File: config.mk
export PLATFORM = ihp-sg13g2
export DESIGN_NAME = lsu
export DESIGN_NICKNAME = d
export VERILOG_FILES = /design/src/rtl/lsu.sv
export SDC_FILE = /design/constraint.sdc
export NUM_CORES = 1
export LEC_CHECK = 0
export ABC_AREA = 1
export BUFFER_PORTS_ARGS = -buffer_cell sg13g2_buf_4
export CORE_AREA = 24 24 162 165
export DETAILED_ROUTE_END_ITERATION = 10
export DIE_AREA = 0 0 186 189
export GPL_TIMING_DRIVEN = 0
export PLACE_DENSITY = 0.95
export SYNTH_ARGS = -nofsm -noshare
export SYNTH_HDL_FRONTEND = slang
export SYNTH_SLANG_ARGS = --single-unit
File: constraint.sdc
create_clock -name clk -period 2.2 [get_ports clk]
set_input_delay 0.33 -clock clk [delete_from_list [all_inputs] [get_ports clk]]
set_output_delay 0.33 -clock clk [all_outputs]
set_load 0.01 [all_outputs]
File: src/rtl/lsu.sv
// -----------------------------------------------------------------------------
// lsu -- load/store unit between the pipeline and a single-port data memory.
//
// One request is handled at a time through IDLE -> ACCESS -> RESP:
//   IDLE   : request accepted and registered, fault decoded.
//   ACCESS : dmem_* driven for exactly one cycle; load data formatted and
//            captured.
//   RESP   : response held stable until resp_ready.
//
// Ports
//   clk, reset                      clock, synchronous active-high reset
//   req_valid/req_ready             request handshake
//   req_we, req_funct3              store flag, RV32I width/sign code
//   req_addr, req_wdata             byte address, right-justified store data
//   resp_valid/resp_ready           response handshake
//   resp_rdata, resp_fault          formatted load data, fault flag
//   dmem_addr, dmem_wdata           memory address and lane-replicated data
//   dmem_byte_en                    byte lanes relative to dmem_addr
//   dmem_wr_en, dmem_rd_en          single-cycle strobes
//   dmem_rdata                      combinational read data at dmem_addr
//
// Configuration
//   LSU_MISALIGN_TRAP_EN  defined  : misaligned H/W requests fault.
//                         undefined: misaligned H/W go to memory unaligned
//                                    (dmem_addr = req_addr, lane 0 data).
// -----------------------------------------------------------------------------
module lsu #(
   parameter int unsigned XLEN = 32
) (
   input  logic            clk,
   input  logic            reset,
   input  logic            req_valid,
   output logic            req_ready,
   input  logic            req_we,
   input  logic [2:0]      req_funct3,
   input  logic [XLEN-1:0] req_addr,
   input  logic [XLEN-1:0] req_wdata,
   output logic            resp_valid,
   input  logic            resp_ready,
   output logic [XLEN-1:0] resp_rdata,
   output logic            resp_fault,
   output logic [XLEN-1:0] dmem_addr,
   output logic [XLEN-1:0] dmem_wdata,
   output logic [3:0]      dmem_byte_en,
   output logic            dmem_wr_en,
   output logic            dmem_rd_en,
   input  logic [XLEN-1:0] dmem_rdata
);

   typedef enum logic [1:0] {IDLE, ACCESS, RESP} state_t;

   state_t          state_q, state_d;
   logic            we_q, we_d;
   logic [2:0]      f3_q, f3_d;
   logic [XLEN-1:0] addr_q, addr_d;
   logic [XLEN-1:0] wdata_q, wdata_d;
   logic            fault_q, fault_d;
   logic [XLEN-1:0] rdata_q, rdata_d;
   logic            rfault_q, rfault_d;

   logic            req_fault;
   logic            passthru;
   logic [4:0]      lane_sh;
   logic [XLEN-1:0] shifted;
   logic [XLEN-1:0] load_data;

   function automatic logic illegal_f3(input logic we, input logic [2:0] f3);
      if (we)
         return f3[2] || (f3[1:0] == 2'b11);
      else
         return (f3 == 3'b011) || (f3 == 3'b110) || (f3 == 3'b111);
   endfunction

   function automatic logic misaligned(input logic [2:0] f3, input logic [1:0] off);
      return ((f3[1:0] == 2'b01) && off[0]) ||
             ((f3[1:0] == 2'b10) && (off != 2'b00));
   endfunction

`ifdef LSU_MISALIGN_TRAP_EN
   assign req_fault = illegal_f3(req_we, req_funct3) ||
                      misaligned(req_funct3, req_addr[1:0]);
   assign passthru  = 1'b0;
`else
   assign req_fault = illegal_f3(req_we, req_funct3);
   // Only legal requests reach memory, so misaligned() on the registered
   // request is enough to select the unaligned path.
   assign passthru  = misaligned(f3_q, addr_q[1:0]);
`endif

   // Load lane selection and sign/zero extension.
   assign lane_sh = passthru ? 5'd0 : {addr_q[1:0], 3'b000};
   assign shifted = dmem_rdata >> lane_sh;

   always_comb begin
      load_data = shifted;
      case (f3_q)
         3'b000:  load_data = {{(XLEN-8){shifted[7]}},   shifted[7:0]};
         3'b100:  load_data = {{(XLEN-8){1'b0}},         shifted[7:0]};
         3'b001:  load_data = {{(XLEN-16){shifted[15]}}, shifted[15:0]};
         3'b101:  load_data = {{(XLEN-16){1'b0}},        shifted[15:0]};
         default: load_data = shifted;
      endcase
   end

   // State register
   always_ff @(posedge clk) begin
      if (reset)
         state_q <= IDLE;
      else
         state_q <= state_d;
   end

   // Next-state logic
   always_comb begin
      state_d = state_q;
      case (state_q)
         IDLE:    if (req_valid)  state_d = ACCESS;
         ACCESS:  state_d = RESP;
         RESP:    if (resp_ready) state_d = IDLE;
         default: state_d = IDLE;
      endcase
   end

   // Datapath registers
   always_comb begin
      we_d     = we_q;
      f3_d     = f3_q;
      addr_d   = addr_q;
      wdata_d  = wdata_q;
      fault_d  = fault_q;
      rdata_d  = rdata_q;
      rfault_d = rfault_q;
      if (state_q == IDLE && req_valid) begin
         we_d    = req_we;
         f3_d    = req_funct3;
         addr_d  = req_addr;
         wdata_d = req_wdata;
         fault_d = req_fault;
      end
      if (state_q == ACCESS) begin
         rdata_d  = (fault_q || we_q) ? '0 : load_data;
         rfault_d = fault_q;
      end
   end

   always_ff @(posedge clk) begin
      if (reset) begin
         we_q     <= 1'b0;
         f3_q     <= '0;
         addr_q   <= '0;
         wdata_q  <= '0;
         fault_q  <= 1'b0;
         rdata_q  <= '0;
         rfault_q <= 1'b0;
      end else begin
         we_q     <= we_d;
         f3_q     <= f3_d;
         addr_q   <= addr_d;
         wdata_q  <= wdata_d;
         fault_q  <= fault_d;
         rdata_q  <= rdata_d;
         rfault_q <= rfault_d;
      end
   end

   // Output logic
   always_comb begin
      req_ready    = (state_q == IDLE);
      resp_valid   = (state_q == RESP);
      resp_rdata   = rdata_q;
      resp_fault   = rfault_q;
      dmem_addr    = '0;
      dmem_wdata   = '0;
      dmem_byte_en = '0;
      dmem_wr_en   = 1'b0;
      dmem_rd_en   = 1'b0;
      if (state_q == ACCESS) begin
         dmem_addr = passthru ? addr_q : {addr_q[XLEN-1:2], 2'b00};
         case (f3_q[1:0])
            2'b00: begin
               dmem_byte_en = 4'b0001 << addr_q[1:0];
               dmem_wdata   = {(XLEN/8){wdata_q[7:0]}};
            end
            2'b01: begin
               dmem_byte_en = passthru ? 4'b0011 : (4'b0011 << addr_q[1:0]);
               dmem_wdata   = {(XLEN/16){wdata_q[15:0]}};
            end
            default: begin
               dmem_byte_en = 4'b1111;
               dmem_wdata   = wdata_q;
            end
         endcase
         dmem_wr_en = !fault_q &&  we_q;
         dmem_rd_en = !fault_q && !we_q;
      end
      // Reset overrides the ACCESS cycle so an interrupted store never commits.
      if (reset) begin
         dmem_addr    = '0;
         dmem_wdata   = '0;
         dmem_byte_en = '0;
         dmem_wr_en   = 1'b0;
         dmem_rd_en   = 1'b0;
      end
   end

endmodule

### Yosys cells after proc, flatten, opt, wreduce, memory -nomap -nowiden

Index checks and enable logic that the tools add are counted.

* multiplexer cells: 21
* equal/unequal tests: 13
* reduce and logical (&&, ||, !) cells: 17
* shifts and indexed selects: 3

Operator list (count)
* $mux W32: 5
* $pmux W32 S4: 1
* $pmux W32 S2: 1
* $shr A32 B5 Y32: 1
* $eq A3 B3 Y1 const B: 4
* $mux W4: 3
* $pmux W4 S2: 1
* $eq A2 B2 Y1 const B: 3
* $mux W2: 3
* $pmux W2 S3: 1
* $logic_and A1 B1 Y1: 5
* $logic_or A1 B1 Y1: 5
* $mux W1: 5
* $mux W5: 1
* $eq A2 B1 Y1 const B: 2
* $logic_not A2 Y1: 2
* $shl A1 B2 Y4 const A: 1
* $shl A2 B2 Y4 const A: 1
* $eq A3 B1 Y1 const B: 1
* $eq A3 B2 Y1 const B: 1
* $logic_not A3 Y1: 1
* $logic_not A1 Y1: 2
* $ne A2 B1 Y1 const B: 1
* $ne A2 B2 Y1 const B: 1
* 2 further kinds: 2

* word-level logic and storage cells: 62
* bits of input ports: 104
* output and inout port bits: 105
* register bits: 104

### Logic depth before layout (Yosys ltp)

* word-level depth: 7
* depth in mapped cells: 15
* depth with buffers taken out: 11

### Least setup slack after synthesis

No wires, ideal clock.

* path kind: input -> output
* start: input port reset
* end: output port dmem_addr[10]
* buffers on the path: 3
* arrival: 944 ps
* stages: 6
* path slack: 926 ps
* required time: 1870 ps
* path through: buf_1 > nor2_1 > inv_1 > buf_1 > buf_1 > nor2_1

* word-level cells in the longest chain between the ends: 1

RTL lines
* start, declared: RTL line 31 `input logic reset,`
* $mux W32: RTL line 197 `if (reset) begin`
* end, declared: RTL line 42 `output logic [XLEN-1:0] dmem_addr,`

No other way between the ends.

### Worst setup path after layout

* start: register f3_q[1]
* end: output port dmem_wdata[30]

* word-level cells in the longest chain between the ends: 4
* elaborated cells between the ends (all ways): 5
* classes of those cells: eq/ne (1); mux (3); reduce/logical (1)

RTL lines
* start, declared: RTL line 54 `logic [2:0] f3_q, f3_d;`
* start signal, assigned: RTL line 149 `f3_q <= '0;`
* start signal, assigned: RTL line 157 `f3_q <= f3_d;`
* $eq A2 B1 Y1 / $logic_not A2 Y1 (equally long branches): RTL line 179 `case (f3_q[1:0])`
* $pmux W32 S2 (*): RTL line 179
* $mux W32 (*): RTL line 177 `if (state_q == ACCESS) begin`
* $mux W32 (*): RTL line 197
* end, declared: RTL line 43 `output logic [XLEN-1:0] dmem_wdata,`

Mark *: on every way between the ends. The rest lies on a longest branch, timed or not.

==> out/metrics.csv <==
metric,value,unit
CTS Buffer Depth,2,
GPL Wtd Cong,0.571,
Core ar.,0.0187,sq mm
final critical-path setup slack,0.118,ns
DIE WIDTH,186,um
Synth Warn #,1,
worst path cell trace,buf_16 -> buf_2 -> nor2_1 -> inv_1 -> buf_2 -> buf_1 -> buf_2 -> nor2_1 -> a221oi_1 -> nor2_1 -> buf_4,
first-pass GRT wire length,48.9,mm
Pleak,351,nW
Syn Area/Cell,13.9,sq um
cell count after synthesis,766,
overall die height,189,um
CP required,1.87,ns
Slew HR,0.873,
max-fanout violation count,1,
Yosys top cell by area,dfrbpq_1,
register area share after synthesis,0.477,
Clk Tree Root Cell,buf_4,
"Hold Vio Cnt, Final",0,
clk sinks,104,
Port Buffers,207,
Routed wire per std cell,28.1,um
max-cap viol count,0,
"CTS clk-pin slew, worst paths",0.04,ns
Flop pwr share,0.601,
slowest CP cell,dfrbpq_1,
CTS tree,built,
grt ovf,0,
share of layout cells above drive strength 1,0.231,
Tmin final,2.08,ns
Unique masters post-synth,25,
crit end category,primary output,
nets,1257,
Worst Max-Slew Pin Slew,0.319,ns
cell-internal power,3.63,mW
failing checks,max-fanout violations,
Final Core Density,0.817,
die area,0.0352,sq mm
Tap Count,0,
pin count of the biggest net entering global routing,17,
Reg2Reg Setup Slack,0.21,ns
pwr dens,301,mW/mm^2
Rows,36,
CP max stage delay,0.20,ns
worst skew pair latency,0.34,ns
DP Worst Slack,0.158,ns
Post-DRT Antenna Nets,0,
#FFs+latches synth,104,
drt drc,0,
crit path max fanout,8,
Area after DPL,0.0149,sq mm
WP data arrival,1.75,ns
vias in the first global route,6597,
I/O Pins,209,
Setup Crit Path Kind,flip-flop to primary output,
power share of the clock group,0.231,
"top cells by area, synth","dfrbpq_1 48%, a21oi_1 9.5%, nand2_1 7.7%, nor2_1 7.2%, o21ai_1 7.0%",
CP startpoint kind,flip-flop,
Net Sw Frac,0.213,
Comb pwr share,0.168,
Num CTS Buffers,17,
HP Class,input pin to flip-flop,
hold_ws,0.192,ns
NetSw,0.984,mW
antenna diode count,0,
status,"finished, violations left",
largest delay contributor family on the critical path,buffers and inverters,
Initial Utilization,0.570,
Area Overhead vs Synth,43.4,%
1st-iter DRT viols,487,
Total GRT Usage,0.125,
Setup Viol. Count Final,0,
Max Freq,480,MHz
initial antenna violation count,0,
routed via count,6675,
Detail Placement HPWL,25.7,mm
setup total negative slack,0,ns
"Design Area, Final",0.0153,sq mm
peak supply drop,7.37,mV
Final Max Slew Viols,0,
DRT Wirelength,32.6,mm
Fin Clk Skew,0.00720,ns
synthesized cell area,0.0107,sq mm
CP bufs+invs,7,
H-tree depth,4,
DR vias/cell,5.76,
share of Yosys cell area claimed by the top area cell type,0.477,
period utilisation layout,0.946,
DRT Pass-1 Iters,5,
## flip-flops by register name, summed over array words and instances, names as in the netlist
name	flops
addr_q	32
resp_rdata	32
wdata_q	32
f3_q	3
state_q	2
fault_q	1
resp_fault	1
we_q	1
## layout by cell type, fill, tap and decap left out, types with 4 or more instances in the layout
| cell type | count |
|---|---|
| buf_2 | 13 |
| nand2_1 | 114 |
| buf_4 | 212 |
| dfrbpq_1 | 104 |
| nand3_1 | 64 |
| a21oi_1 | 112 |
| buf_8 | 22 |
| nand2_2 | 4 |
| inv_1 | 87 |
| nor2_1 | 105 |
| buf_1 | 92 |
| tiehi | 104 |
| nand2b_1 | 8 |
| buf_16 | 4 |
| a221oi_1 | 9 |
| nor2_2 | 5 |
| o21ai_1 | 83 |
## synthesized netlist by cell type, drive strengths merged
cell type / count
tiehi: 1
nor3: 4
o21ai: 83
inv: 86
dfrbpq: 104
buf: 61
nor2: 110
nand2b: 8
nand4: 3
nand3: 64
nor2b: 2
nand2: 118
a21oi: 112
a221oi: 9
a21o: 1
## repair_timing
action                     CTS  global route
setup buffers                0             0
pin swaps                    0             0
gates resized for setup      3             7
hold buffers                 0             0
cloned                       0             0
setup endpoints to repair   25            28
## routing by layer
metal   global-route usage  wire [um]  vias up
Metal1                   -          -     3252
Metal2               0.307      15300     2986
Metal3               0.188      14000      429
Metal4              0.0163       3260        8
Metal5                   0         20        -
## per-stage QoR
step / total power, mW / instances
after floorplan: 3.20 / 869
after global placement: 3.47 / 1076
after detailed placement: 3.54 / 1134
after CTS: 4.60 / 1159
after global routing: 4.77 / 1159
final: 4.61 / 1159
## worst register-to-register path, stage by stage (launching register included)
cell	delay, ns
dfrbpq_1	0.22
buf_16	0.09
buf_2	0.14
nor2_2	0.09
buf_8	0.09
buf_1	0.18
inv_4	0.07
nand3_1	0.09
buf_4	0.11
nand2_1	0.04
nand3_1	0.09
nand3_1	0.08
buf_8	0.10
buf_16	0.07
buf_1	0.15
nand3_1	0.12
nand2_1	0.07
nand2_1	0.07
## layout make-up
cell class | instances | area [sq um]
sequential | 104 | 5090
multi-input combinational | 514 | 4350
timing repair buffer | 265 | 3450
fill | 714 | 3430
tie | 104 | 755
buffer | 61 | 726
inverter | 86 | 510
clock buffer | 17 | 392
clock inverter | 8 | 43.5
## final timing paths
check,start,to,cells past startpoint
worst min-delay path,req_addr[22],addr_q[22],3
worst max-delay path,f3_q[1],dmem_wdata[30],11
worst min register to register,wdata_q[21],wdata_q[21],2
worst max register to register,f3_q[1],resp_rdata[28],17
## cell families after synthesis
family	Yosys count	synth area share
AO/OA/AOI/OAI	205	0.179
buffers and inverters	147	0.116
flip-flops	104	0.477
other	1	0.000679
AND/OR/NAND/NOR	309	0.228
## power by group through the flow
stage	Clock (mW)	Sequential [mW]	Combinational [mW]
floorplan	0	2.79	0.410
global placement	0	2.79	0.683
detailed placement	0	2.80	0.740
CTS	1.07	2.77	0.757
global route	1.15	2.78	0.848
finish	1.07	2.77	0.776
Power figures use the tool's default switching activity.
